<file path="src/rtl/fade_pkg.sv">
// Shared constants and segment-table helpers for the RGB colour-wheel fade scheduler.
package fade_pkg;

  localparam logic [1:0] CH_R = 2'd0;
  localparam logic [1:0] CH_G = 2'd1;
  localparam logic [1:0] CH_B = 2'd2;

  localparam logic DIR_UP   = 1'b0;
  localparam logic DIR_DOWN = 1'b1;

  typedef enum logic [2:0] {
    SEG_0 = 3'd0,
    SEG_1 = 3'd1,
    SEG_2 = 3'd2,
    SEG_3 = 3'd3,
    SEG_4 = 3'd4,
    SEG_5 = 3'd5
  } seg_e;

  // Wheel order: G up, R down, B up, G down, R up, B down.
  function automatic logic [1:0] seg_ramp_ch(input seg_e seg);
    case (seg)
      SEG_0, SEG_3: return CH_G;
      SEG_1, SEG_4: return CH_R;
      default:      return CH_B;
    endcase
  endfunction

  function automatic logic seg_ramp_dir(input seg_e seg);
    case (seg)
      SEG_0, SEG_2, SEG_4: return DIR_UP;
      default:             return DIR_DOWN;
    endcase
  endfunction

endpackage

</file>
<file path="src/rtl/fade_scheduler_pwm_compare.sv">
// One free-running PWM counter shared by three registered duty comparators.
module pwm_compare #(
  parameter int PWM_INTERVAL = 600,
  parameter int DW           = $clog2(PWM_INTERVAL + 1)
) (
  input  logic          clk,
  input  logic          rst_n,
  input  logic [DW-1:0] i_duty_r,
  input  logic [DW-1:0] i_duty_g,
  input  logic [DW-1:0] i_duty_b,
  output logic          o_pwm_r,
  output logic          o_pwm_g,
  output logic          o_pwm_b
);

  localparam int CW = (PWM_INTERVAL > 1) ? $clog2(PWM_INTERVAL) : 1;
  localparam logic [CW-1:0] CNT_LAST = CW'(PWM_INTERVAL - 1);

  logic [CW-1:0] r_cnt;
  logic [DW-1:0] w_cnt_ext;
  logic          r_pwm_r;
  logic          r_pwm_g;
  logic          r_pwm_b;

  assign w_cnt_ext = DW'(r_cnt);

  always_ff @(posedge clk or negedge rst_n) begin
    if (!rst_n) begin
      r_cnt   <= '0;
      r_pwm_r <= 1'b0;
      r_pwm_g <= 1'b0;
      r_pwm_b <= 1'b0;
    end else begin
      r_cnt   <= (r_cnt == CNT_LAST) ? '0 : r_cnt + 1'b1;
      r_pwm_r <= (w_cnt_ext < i_duty_r);
      r_pwm_g <= (w_cnt_ext < i_duty_g);
      r_pwm_b <= (w_cnt_ext < i_duty_b);
    end
  end

  assign o_pwm_r = r_pwm_r;
  assign o_pwm_g = r_pwm_g;
  assign o_pwm_b = r_pwm_b;

endmodule

</file>
<file path="src/rtl/fade_scheduler.sv">
// RGB colour-wheel scheduler: one prescaler ramps one channel per segment over six segments.
module fade_scheduler
  import fade_pkg::*;
#(
  parameter int CLK_TICKS_PER_STEP = 10000,
  parameter int STEPS_PER_SEG      = 200,
  parameter int PWM_INTERVAL       = 600,
  parameter int DW                 = $clog2(PWM_INTERVAL + 1)
) (
  input  logic          clk,
  input  logic          rst_n,
  input  logic          en,
  input  logic          restart,
  output logic [DW-1:0] duty_r,
  output logic [DW-1:0] duty_g,
  output logic [DW-1:0] duty_b,
  output logic [2:0]    seg,
  output logic          seg_done,
  output logic          pwm_r,
  output logic          pwm_g,
  output logic          pwm_b
);

  localparam int STEP_VAL = PWM_INTERVAL / STEPS_PER_SEG;
  localparam int PW = (CLK_TICKS_PER_STEP > 1) ? $clog2(CLK_TICKS_PER_STEP) : 1;
  localparam int SW = (STEPS_PER_SEG > 1) ? $clog2(STEPS_PER_SEG) : 1;
  localparam int AW = DW + 1;

  localparam logic [PW-1:0] PRESC_LAST = PW'(CLK_TICKS_PER_STEP - 1);
  localparam logic [SW-1:0] STEP_LAST  = SW'(STEPS_PER_SEG - 1);
  localparam logic [AW-1:0] A_MAX      = AW'(PWM_INTERVAL);
  localparam logic [AW-1:0] A_STEP     = AW'(STEP_VAL);
  localparam logic [DW-1:0] D_MAX      = DW'(PWM_INTERVAL);

  logic [PW-1:0] r_presc;
  logic [SW-1:0] r_step;
  logic [DW-1:0] r_duty_r;
  logic [DW-1:0] r_duty_g;
  logic [DW-1:0] r_duty_b;
  seg_e          r_seg;
  logic          r_seg_done;

  logic          w_tick;
  logic          w_last;
  logic [1:0]    w_ch;
  logic          w_dir;
  logic [AW-1:0] w_cur;
  logic [AW-1:0] w_sum;
  logic [DW-1:0] w_ramp;
  logic [DW-1:0] w_duty_r_nxt;
  logic [DW-1:0] w_duty_g_nxt;
  logic [DW-1:0] w_duty_b_nxt;
  seg_e          w_seg_nxt;
  logic          w_seg_done_nxt;

  assign w_tick = en && (r_presc == PRESC_LAST);
  assign w_last = (r_step == STEP_LAST);
  assign w_ch   = seg_ramp_ch(r_seg);
  assign w_dir  = seg_ramp_dir(r_seg);

  // Arithmetic is one bit wider than the duty so the up-step cannot wrap before saturation.
  always_comb begin
    w_cur = '0;
    case (w_ch)
      CH_R:    w_cur = {1'b0, r_duty_r};
      CH_G:    w_cur = {1'b0, r_duty_g};
      default: w_cur = {1'b0, r_duty_b};
    endcase
    w_sum  = w_cur + A_STEP;
    w_ramp = '0;
    if (w_last)
      w_ramp = (w_dir == DIR_UP) ? D_MAX : '0;
    else if (w_dir == DIR_UP)
      w_ramp = (w_sum > A_MAX) ? D_MAX : DW'(w_sum);
    else
      w_ramp = (w_cur < A_STEP) ? '0 : DW'(w_cur - A_STEP);
  end

  always_comb begin
    w_duty_r_nxt = r_duty_r;
    w_duty_g_nxt = r_duty_g;
    w_duty_b_nxt = r_duty_b;
    if (w_tick) begin
      case (w_ch)
        CH_R:    w_duty_r_nxt = w_ramp;
        CH_G:    w_duty_g_nxt = w_ramp;
        default: w_duty_b_nxt = w_ramp;
      endcase
    end
  end

  // Segment FSM: restart wins over a segment-ending tick.
  always_comb begin
    w_seg_nxt      = r_seg;
    w_seg_done_nxt = 1'b0;
    if (restart) begin
      w_seg_nxt = SEG_0;
    end else if (w_tick && w_last) begin
      w_seg_done_nxt = 1'b1;
      case (r_seg)
        SEG_0:   w_seg_nxt = SEG_1;
        SEG_1:   w_seg_nxt = SEG_2;
        SEG_2:   w_seg_nxt = SEG_3;
        SEG_3:   w_seg_nxt = SEG_4;
        SEG_4:   w_seg_nxt = SEG_5;
        default: w_seg_nxt = SEG_0;
      endcase
    end
  end

  always_ff @(posedge clk or negedge rst_n) begin
    if (!rst_n) begin
      r_seg      <= SEG_0;
      r_seg_done <= 1'b0;
    end else begin
      r_seg      <= w_seg_nxt;
      r_seg_done <= w_seg_done_nxt;
    end
  end

  always_ff @(posedge clk or negedge rst_n) begin
    if (!rst_n) begin
      r_presc  <= '0;
      r_step   <= '0;
      r_duty_r <= D_MAX;
      r_duty_g <= '0;
      r_duty_b <= '0;
    end else if (restart) begin
      r_presc  <= '0;
      r_step   <= '0;
      r_duty_r <= D_MAX;
      r_duty_g <= '0;
      r_duty_b <= '0;
    end else if (en) begin
      r_presc  <= w_tick ? '0 : r_presc + 1'b1;
      if (w_tick)
        r_step <= w_last ? '0 : r_step + 1'b1;
      r_duty_r <= w_duty_r_nxt;
      r_duty_g <= w_duty_g_nxt;
      r_duty_b <= w_duty_b_nxt;
    end
  end

  pwm_compare #(
    .PWM_INTERVAL (PWM_INTERVAL),
    .DW           (DW)
  ) u_pwm (
    .clk      (clk),
    .rst_n    (rst_n),
    .i_duty_r (r_duty_r),
    .i_duty_g (r_duty_g),
    .i_duty_b (r_duty_b),
    .o_pwm_r  (pwm_r),
    .o_pwm_g  (pwm_g),
    .o_pwm_b  (pwm_b)
  );

  assign duty_r   = r_duty_r;
  assign duty_g   = r_duty_g;
  assign duty_b   = r_duty_b;
  assign seg      = r_seg;
  assign seg_done = r_seg_done;

endmodule

</file>
<file path="config.mk">
export PLATFORM = ihp-sg13g2
export DESIGN_NAME = fade_scheduler
export DESIGN_NICKNAME = d
export VERILOG_FILES = /design/src/rtl/fade_pkg.sv /design/src/rtl/fade_scheduler_pwm_compare.sv /design/src/rtl/fade_scheduler.sv
export SDC_FILE = /design/constraint.sdc
export NUM_CORES = 1
export LEC_CHECK = 0
export ABC_AREA = 1
export BUFFER_PORTS_ARGS = -buffer_cell sg13g2_buf_2
export CORE_UTILIZATION = 35
export DETAILED_ROUTE_END_ITERATION = 10
export PLACE_DENSITY = 0.62
export SETUP_SLACK_MARGIN = 0.1
export SLEW_MARGIN = 20
export SYNTH_ARGS = -nofsm -noshare
export SYNTH_HDL_FRONTEND = slang
export SYNTH_SLANG_ARGS = --single-unit
</file>
<file path="constraint.sdc">
create_clock -name clk -period 2.3 [get_ports clk]
set_input_delay 0 -clock clk [delete_from_list [all_inputs] [get_ports clk]]
set_output_delay 0 -clock clk [all_outputs]
set_load 0.02 [all_outputs]
</file>
After elaboration in Yosys (flattened, before gate mapping)

Cells that the tools add are included.

Output and inout bits: 37
Logic and storage cells: 79
Input port bits: 4
Register bits: 69

Reductions and logical operators: 17
Muxes and demuxes: 32
Equal/unequal tests: 9
Magnitude comparators: 5
$add $sub $neg: 5

Operator list:

| cell                                                                           | number |
|---|---|
| 10-bit 2-to-1 mux                                                              | 18 |
| 14-bit 2-to-1 mux                                                              | 3 |
| 8-bit 2-to-1 mux                                                               | 4 |
| 10-bit less-than comparator                                                    | 3 |
| 10-bit one-hot mux with 2 select lines                                         | 1 |
| 3-bit one-hot mux with 5 select lines                                          | 1 |
| 14-bit by 1-bit adder with 14-bit output (second input constant)               | 1 |
| 14-bit equality test (second input constant)                                   | 1 |
| 11-bit by 2-bit adder with 11-bit output (second input constant)               | 1 |
| 11-bit by 10-bit > comparator with 1-bit output (second input constant)        | 1 |
| 11-bit by 2-bit less-than comparator with 1-bit output (second input constant) | 1 |
| 10-bit by 1-bit adder with 10-bit output (second input constant)               | 1 |
| 10-bit equality test (second input constant)                                   | 1 |
| 2-bit nonzero test                                                             | 5 |
| 10-bit by 2-bit subtractor with 10-bit output (second input constant)          | 1 |
| 3-bit AND reduction                                                            | 3 |
| 8-bit by 1-bit adder with 8-bit output (second input constant)                 | 1 |
| 8-bit equality test (second input constant)                                    | 1 |
| 3-bit by 2-bit equality test with 1-bit output (second input constant)         | 2 |
| 3-bit 2-to-1 mux                                                               | 2 |
| 2-bit OR reduction                                                             | 3 |
| 2-bit one-hot mux with 2 select lines                                          | 1 |
| 3-bit by 1-bit equality test with 1-bit output (second input constant)         | 1 |
| 3-bit equality test (second input constant)                                    | 1 |
| 8 further kinds                                                                | 10 |

Longest topological paths before layout

Gate-level depths: netlist of the first run.

Depth in word-level cells: 14
Gate-level depth with buffers: 22
Depth with buffers taken out: 22

Cells and area by module

From an unflattened synthesis of the first run, not the netlist that was laid out.

Cell total of the unflattened synthesis: 583
Area total of the unflattened synthesis: 7,676.3 um^2

Modules (own cells, without submodules):

| module         | cells an instance | seq. area each (um^2) | area each (um^2) | instances |
|---|---|---|---|---|
| fade_scheduler | 437               | 2,743.4               | 5,945.8          | 1 |
| pwm_compare    | 146               | 636.9                 | 1,730.5          | 1 |

Worst setup path after synthesis of the first run

OpenSTA, ideal clock, no wires.

Path kind: flip-flop to flip-flop
From: register r_seg[0] (netlist: seg[0])
To: register r_duty_b[3] (netlist: duty_b[3])
Slack: 476 ps
Path buffers: 1
Required time: 2,180 ps
Arrival: 1,704 ps
Cell stages (with the launch flop): 18
Clock period less this slack: 1,824 ps
Library setup time: 120 ps
Cell sequence: dfrbpq_1 -> nor2_2 -> nand2_2 -> nand2_2 -> nand2_1 -> and3_1 -> buf_1 -> inv_1 -> nor4_2 -> nand2_2 -> nor2_2 -> nand3_1 -> nand2_2 -> nor2_2 -> a21oi_1 -> nand2_2 -> nand3_1 -> nand2_1

Cells in the longest elaborated chain, start to end: 14
Elaborated cells between the ends (all ways): 28
Those cells by class: add/sub: 2; order compare: 2; eq/ne: 6; mux: 11; reduce/logical: 7

Ends and longest elaborated chain:

| what                                                                              | RTL line                                   | text |
|---|---|---|
| start: declaration                                                                | fade_scheduler.sv:40                       | `seg_e r_seg;` |
| start signal: assignment                                                          | fade_scheduler.sv:116                      | `r_seg <= w_seg_nxt;` |
| 3-bit equality test (tied with other cells)                                       | fade_pkg.sv:22, fade_pkg.sv:30             |  |
| 2-bit OR reduction                                                                | fade_pkg.sv:22                             | `case (seg)` |
| 2-bit one-hot mux with 2 select lines                                             | fade_pkg.sv:22                             |  |
| 2-bit by 1-bit equality test with 1-bit output or 2-bit zero test (tied branches) | fade_scheduler.sv:64, fade_scheduler.sv:84 |  |
| 10-bit one-hot mux with 2 select lines                                            | fade_scheduler.sv:64                       | `case (w_ch)` |
| 11-bit by 2-bit adder with 11-bit output                                          | fade_scheduler.sv:69                       | `w_sum = w_cur + A_STEP;` |
| 11-bit by 10-bit > comparator with 1-bit output                                   | fade_scheduler.sv:74                       | `w_ramp = (w_sum > A_MAX) ? D_MAX : DW'(w_sum);` |
| 10-bit 2-to-1 mux                                                                 | fade_scheduler.sv:74                       |  |
| 10-bit 2-to-1 mux                                                                 | fade_scheduler.sv:73                       | `else if (w_dir == DIR_UP)` |
| 10-bit 2-to-1 mux                                                                 | fade_scheduler.sv:71                       | `if (w_last)` |
| 10-bit 2-to-1 mux                                                                 | fade_scheduler.sv:84                       | `case (w_ch)` |
| 10-bit 2-to-1 mux                                                                 | fade_scheduler.sv:83                       | `if (w_tick) begin` |
| 10-bit 2-to-1 mux                                                                 | fade_scheduler.sv:134                      | `end else if (en) begin` |
| 10-bit 2-to-1 mux                                                                 | fade_scheduler.sv:128                      | `end else if (restart) begin` |
| end signal: assignment                                                            | fade_scheduler.sv:140                      | `r_duty_b <= w_duty_b_nxt;` |
| end: declaration                                                                  | fade_scheduler.sv:39                       | `logic [DW-1:0] r_duty_b;` |

Parallel ways exist; a longest one is shown, timed or not. The select of a mux whose other input is x is not followed.
A chain may end at the register's enable or synchronous reset.

Worst setup path in the final report of the first run

From: register r_seg[0] (netlist: seg[0])
To: register r_duty_b[6] (netlist: duty_b[6])

The elaborated chain is that of the path after synthesis.

==> impl_metrics.yaml, run 1 <==
pwr:
  p_per_area_mw_per_mm2: 384
  vdd_drop_max_mv: 10.2
  p_leak_nw: 798
  finalPower_w: 0.00344
global_routing:
  grt_antenna_before_repair: 0
  track_usage: 0.0658
  grt_pass1_wl_um: 25300
  grt_max_degree: 17
  grt_use_metal2: 0.176
  top_usage_layer: "Metal2"
  first_global_vias: 3893
  use_metal4: 0
  grt_util_metal3: 0.0963
  grt-ovfl-total: 0
cells_and_area:
  synthToLayoutAreaGrowth_pct: 18.4
  drive_gt1_frac: 0.159
  num_antenna_cells: 0
  most-common-layout-cells: "nand2_1 (120), inv_1 (82), dfrbpq_1 (66), nor2_1 (52), o21ai_1 (49)"
  num-fill-cells: 1324
  nets: 656
  seq_area_mm2: 0.00339
  multi_input_area_mm2: 0.00365
  final_common_cell: "nand2_1"
synth:
  synth.avg_cell_area_um2: 13.5
  synth_mux_area_frac: 0
  synth_cells: 562
  ys_warn_count: 1
  ys_ff_latch: 69
  synth_compound_area_frac: 0.121
  synth.cell_area_mm2: 0.00756
  synthSimpleGateAreaFrac: 0.334
  synth.distinct_cells: 30
  synth-xor-area-share: 0.0288
  synth_comb_area_leader: "simple AND/OR/NAND/NOR gates"
  ys_seq_area_frac: 0.447
  syn-num-nets: 566
timing:
  setup_violations: 0
  whs_ns: 0.00939
  fmax_mhz: 488
  setup_tns_ns: 0
  clock_skew_ns: 0.00471
  hold_viol_final: 0
  finalCritPeriodShare: 0.890
  rsz0062_at_grt: "false"
  worst_slew_pin_slew_ns: 0.393
  max_slew_margin: 0.843
  drv_fanout: 1
  finalCriticalPeriod_ns: 2.05
  slew_viol_final: 0
drt:
  via_per_inst: 6.11
  avgRoutedWirePerCell_um: 24.2
  metal3WireLength_um: 6630
  drt_iter0_markers: 261
  metal2_length_um: 8840
  drc: 0
  ant_nets: 0
  dr_total_vias: 4042
  dr_wl_metal4_um: 530
  routed_wl_um: 16000
  drt-pass1-iter-count: 5
floorplanning:
  pin_count: 41
  coreArea_mm2: 0.0210
  die_area_mm2: 0.0331
  die_w_um: 182
  nWellTaps: 0
  row_count: 38
  start_util: 0.360
  fp.dieH_um: 182
cts:
  clock-sinks: 69
  cts_tree: "built"
  numCtsBuffers: 17
  clk_path_buf_depth: 2
  clkLatencyLatePin_ns: 0.29
  clkTransAtPathRegs_ns: 0.03
  ctsHtreeMaxLevel: 4
  cts-root-buf: "buf_8"
critical_path:
  reg2reg_depth: 18
  start_kind: "register"
  cp.arrival_ns: 2.22
  crit_path_end_kind: "register"
  cp.required_ns: 2.47
  path_max_fanout: 8
  critPathKind: "register to register"
placement:
  place_congestion: 0.455
  dp_hpwl_um: 12100
  port-buffer-count: 40
run_status:
  violations: "max-fanout violations"
  status: "finished with violations"
worst_hold_path:
  min_path_type: "input pin to register"
  holdPathStages: 4
job:
  maxCapViolations: 0
## worst max-delay path: stages (launching register included)
cell and delay, ns:
dfrbpq_2 0.21, nor2_2 0.11, nand2_2 0.08, nand2_2 0.12, nand2_2 0.07, nor2b_2 0.10
nand2_2 0.06, nand4_1 0.19, nor3_2 0.16, nand3_1 0.17, nor2_1 0.10, nor2_1 0.05
nand2_1 0.05, nand2_2 0.16, nand2_2 0.06, nand2_2 0.05, nand2_2 0.05, nand3_1 0.09
nand2_1 0.05
## synthesized netlist by cell type, drive strengths merged
master / instances / area, um2
xor2: 1 / 14.5
buf: 11 / 111
a21oi: 27 / 250
nor4: 6 / 76.2
nand2b: 5 / 61.7
and2: 3 / 27.2
xnor2: 14 / 203
nand3: 41 / 372
a22oi: 12 / 130
nand4: 7 / 76.2
and3: 2 / 25.4
nand2: 145 / 1140
dfrbpq: 69 / 3380
nor3: 23 / 223
o21ai: 49 / 445
inv: 75 / 419
a221oi: 6 / 87.1
nor2b: 8 / 76.2
nor2: 58 / 443
## flip-flops by register name, summed over array words and instances, names as in the netlist
| register | count |
|---|---|
| duty_r | 10 |
| u_pwm.o_pwm_b | 1 |
| duty_b | 10 |
| r_presc | 14 |
| duty_g | 10 |
| seg_done | 1 |
| seg | 3 |
| u_pwm.o_pwm_r | 1 |
| r_step | 8 |
| u_pwm.r_cnt | 10 |
| u_pwm.o_pwm_g | 1 |
## area by class of cell
cell class                      count  area share
Clock buffer                       17      0.0837
Clock inverter                     11     0.00668
Inverter                           75      0.0468
Multi-Input combinational cell    407       0.408
Sequential cell                    69       0.378
Timing Repair Buffer               82      0.0770
## where the power goes
part / internal, W / switching (W) / total, W
Sequential: 0.00166 / 0.0000301 / 0.00169
Clock: 0.00105 / 0.000437 / 0.00149
Combinational: 0.0000934 / 0.000167 / 0.000260
Total: 0.00281 / 0.000634 / 0.00344
## through the flow
| step | std cells | setup WS (ns) | utilization | area [um2] |
|---|---|---|---|---|
| after detailed placement | 615 | 0.215 | 0.380 | 7990 |
| after global placement | 615 | 0.300 | 0.380 | 7990 |
| after CTS | 645 | 0.213 | 0.420 | 8830 |
| final | 661 | 0.252 | 0.426 | 8960 |
| after floorplan | 562 | 0.476 | - | 7560 |
| after global routing | 661 | 0.0744 | 0.426 | 8960 |
## metal layers
| layer | up-vias | share of wire |
|---|---|---|
| Metal1 | 2090 | - |
| Metal5 | - | 0 |
| Metal4 | 0 | 0.033 |
| Metal3 | 91 | 0.41 |
| Metal2 | 1861 | 0.55 |
## repair_timing
item	4_1_cts	5_1_grt
hold endpoints to repair	6	0
endpoints found under the setup margin	0	27
setup buffers	0	16
resized for setup	0	3
hold buffers	2	0
## cell families after synthesis
group           Yosys count
simple gates            298
compound gates           94
buf+inv                  86
flops                    69
xor+xnor                 15
## worst paths after layout
kind                                               start                        to  slack (ns)
worst max-delay path                  seg[0]$_DFFE_PN0P_     duty_b[6]$_DFFE_PN0P_        0.25
worst min-delay path                             restart        seg[0]$_DFFE_PN0P_       0.009
worst max register to register        seg[0]$_DFFE_PN0P_     duty_b[6]$_DFFE_PN0P_        0.25
worst min register to register  u_pwm.r_cnt[5]$_DFF_PN0_  u_pwm.r_cnt[5]$_DFF_PN0_        0.28
max in group asynchronous                          rst_n     duty_b[4]$_DFFE_PN0P_        1.20
min in group asynchronous                          rst_n     r_step[4]$_DFFE_PN0P_        0.33
Note: power is estimated with default switching activity, not from simulation.
==> inputs of run 2 (changes only) <==
--- a/config.mk
+++ b/config.mk
@@ -7,9 +7,11 @@
 export LEC_CHECK = 0
 export ABC_AREA = 1
 export BUFFER_PORTS_ARGS = -buffer_cell sg13g2_buf_2
+export CELL_PAD_IN_SITES_DETAIL_PLACEMENT = 0
+export CELL_PAD_IN_SITES_GLOBAL_PLACEMENT = 1
 export CORE_UTILIZATION = 35
 export DETAILED_ROUTE_END_ITERATION = 10
-export PLACE_DENSITY = 0.62
+export PLACE_DENSITY = 0.74
 export SETUP_SLACK_MARGIN = 0.1
 export SLEW_MARGIN = 20
 export SYNTH_ARGS = -nofsm -noshare
==> run 2 against run 1 <==
Net effect: the run still ends with max-fanout violations unresolved; sequential share of layout area down 0.21 points; fmax down 3.3%; critical endpoint is now duty_r[0]$_DFFE_PN0P_; largest cell class unchanged; cell count up 0.15%; cell area up 0.55%; sequential power about the same; critical path depth up 2; global-route usage up 0.16 points.
==> impl_metrics.yaml, run 2 (synthesis gave the netlist of run 1 again) <==
drt:
  metal3WireLength_um: 6940
  dr_wl_metal4_um: 340
  ant_nets: 0
  drc: 0
  via_per_inst: 6.04
  routed_wl_um: 16200
  metal2_length_um: 8910
  drt_iter0_markers: 185
  dr_total_vias: 3997
  avgRoutedWirePerCell_um: 24.5
  drt-pass1-iter-count: 5
cts:
  clkTransAtPathRegs_ns: 0.03
  ctsHtreeMaxLevel: 4
  numCtsBuffers: 17
  clock-sinks: 69
  clk_path_buf_depth: 2
  clkLatencyLatePin_ns: 0.29
  cts_tree: "built"
  cts-root-buf: "buf_8"
floorplanning:
  start_util: 0.360
  fp.dieH_um: 182
  coreArea_mm2: 0.0210
  die_w_um: 182
  row_count: 38
  die_area_mm2: 0.0331
  nWellTaps: 0
  pin_count: 41
cells_and_area:
  num-fill-cells: 1328
  synthToLayoutAreaGrowth_pct: 19.1
  drive_gt1_frac: 0.172
  num_antenna_cells: 0
  nets: 657
  most-common-layout-cells: "nand2_1 (118), inv_1 (81), dfrbpq_1 (66), nor2_1 (52), o21ai_1 (49)"
  final_common_cell: "nand2_1"
  final_cell_area_mm2: 0.00901
  largest_register: "r_presc"
  largest_reg_flops: 14
timing:
  setup_tns_ns: 0
  finalCritPeriodShare: 0.920
  finalCriticalPeriod_ns: 2.12
  max_slew_margin: 0.831
  slew_viol_final: 0
  worst_slew_pin_slew_ns: 0.423
  fmax_mhz: 472
  setup_violations: 0
  hold_viol_final: 0
  drv_fanout: 1
  clock_skew_ns: 0.00829
  rsz0062_at_grt: "true"
placement:
  dp_hpwl_um: 12500
  placed_area_mm2: 0.00799
  port-buffer-count: 40
  place_congestion: 0.478
pwr:
  p_sw_frac: 0.185
  p_sw_w: 0.000638
  vdd_drop_max_mv: 3.93
  finalPower_w: 0.00345
  p_leak_nw: 796
  p_seq_frac: 0.490
  pwr-share-clk: 0.432
  p_per_area_mw_per_mm2: 383
  intPower_w: 0.00281
  pwr-share-comb: 0.078
critical_path:
  r2r_slack_ns: 0.18
  critPathKind: "register to register"
  cp.arrival_ns: 2.28
  path_max_fanout: 8
  crit_path_end_kind: "register"
  start_kind: "register"
  cp.required_ns: 2.46
global_routing:
  grt_pass1_wl_um: 25800
  grt_antenna_before_repair: 0
  track_usage: 0.0674
  first_global_vias: 3939
  grt-ovfl-total: 0
  grt_max_degree: 17
run_status:
  violations: "max-fanout violations"
  status: "finished with violations"
worst_hold_path:
  min_path_type: "input pin to register"
job:
  maxCapViolations: 0
-- run 2: cell types whose count changed in the layout (fill, tap and decap cells not counted) --
cell and delta:
inv_1 -1, nor4_1 -1, nand2_1 -2, a21oi_1 -3, nor2b_1 -1, a21oi_2 +3, inv_2 +1, buf_2 +1
nor2b_2 +1, nor4_2 +1, nand2_2 +2
-- run 2: routing by layer --
metal,vias up,GRT usage,part of all wire
Metal1,2101,-,-
Metal2,1829,0.176,0.55
Metal3,67,0.102,0.43
Metal4,0,0,0.021
Metal5,-,0,0
-- run 2: critical path, stage by stage, from the launching register on --
cell and delay [ns]:
dfrbpq_2 0.22, inv_4 0.04, nor2_2 0.08, nand2_2 0.08
nand2_2 0.11, buf_2 0.11, nand2_2 0.05, nand2_2 0.04
nor2b_2 0.03, nand2_2 0.05, nand4_1 0.17, nor3_2 0.17
nand3_1 0.18, a21oi_1 0.11, nand2_1 0.07, nand2_2 0.09
buf_1 0.10, nand2_2 0.06, a21oi_2 0.09, nand2_1 0.07
o21ai_1 0.04
-- run 2: path summary, 6_finish.rpt --
path,to,cells past startpoint,from
max,duty_r[0]$_DFFE_PN0P_,20,seg[0]$_DFFE_PN0P_
min,seg[0]$_DFFE_PN0P_,4,restart
max reg2reg,duty_r[0]$_DFFE_PN0P_,20,seg[0]$_DFFE_PN0P_
min reg2reg,u_pwm.r_cnt[5]$_DFF_PN0_,1,u_pwm.r_cnt[5]$_DFF_PN0_
max in group asynchronous,duty_b[1]$_DFFE_PN0P_,5,rst_n
min in group asynchronous,r_presc[1]$_DFFE_PN0P_,2,rst_n
-- run 2: area by class of cell --
class,instances,area [um2],area share
clock inverters,11,59.9,0.00665
inverters,75,421,0.0467
flip-flops and latches,69,3390,0.376
clock buffers,17,749,0.0832
repair buffers,83,699,0.0776
multi-input cells,407,3690,0.410
-- run 2: power by group through the flow --
stage          clock [W]  combinational, W  sequential (W)
3_5_place_dp           0          0.000250         0.00170
5_1_grt          0.00157          0.000297         0.00169
6_report         0.00149          0.000269         0.00169
4_1_cts          0.00151          0.000253         0.00169
3_3_place_gp           0          0.000249         0.00170
2_1_floorplan          0          0.000153         0.00171
-- run 2: metrics by stage --
stage                     setup WS, ns  instances  hold WS [ns]   util
after floorplan                  0.476        562        0.0970      -
after global placement           0.247        615         0.222  0.380
after detailed placement         0.185        615         0.227  0.380
after CTS                        0.175        645        0.0114  0.420
after global routing            0.0380        662        0.0496  0.428
final                            0.183        662        0.0202  0.428
-- run 2: timing repair --
| action | in CTS | in global routing |
|---|---|---|
| setup buffers | 0 | 17 |
| hold buffers | 2 | 0 |
| setup endpoints to repair | 0 | 29 |
| endpoints found under the hold margin | 6 | 0 |
| gates resized for setup | 0 | 11 |
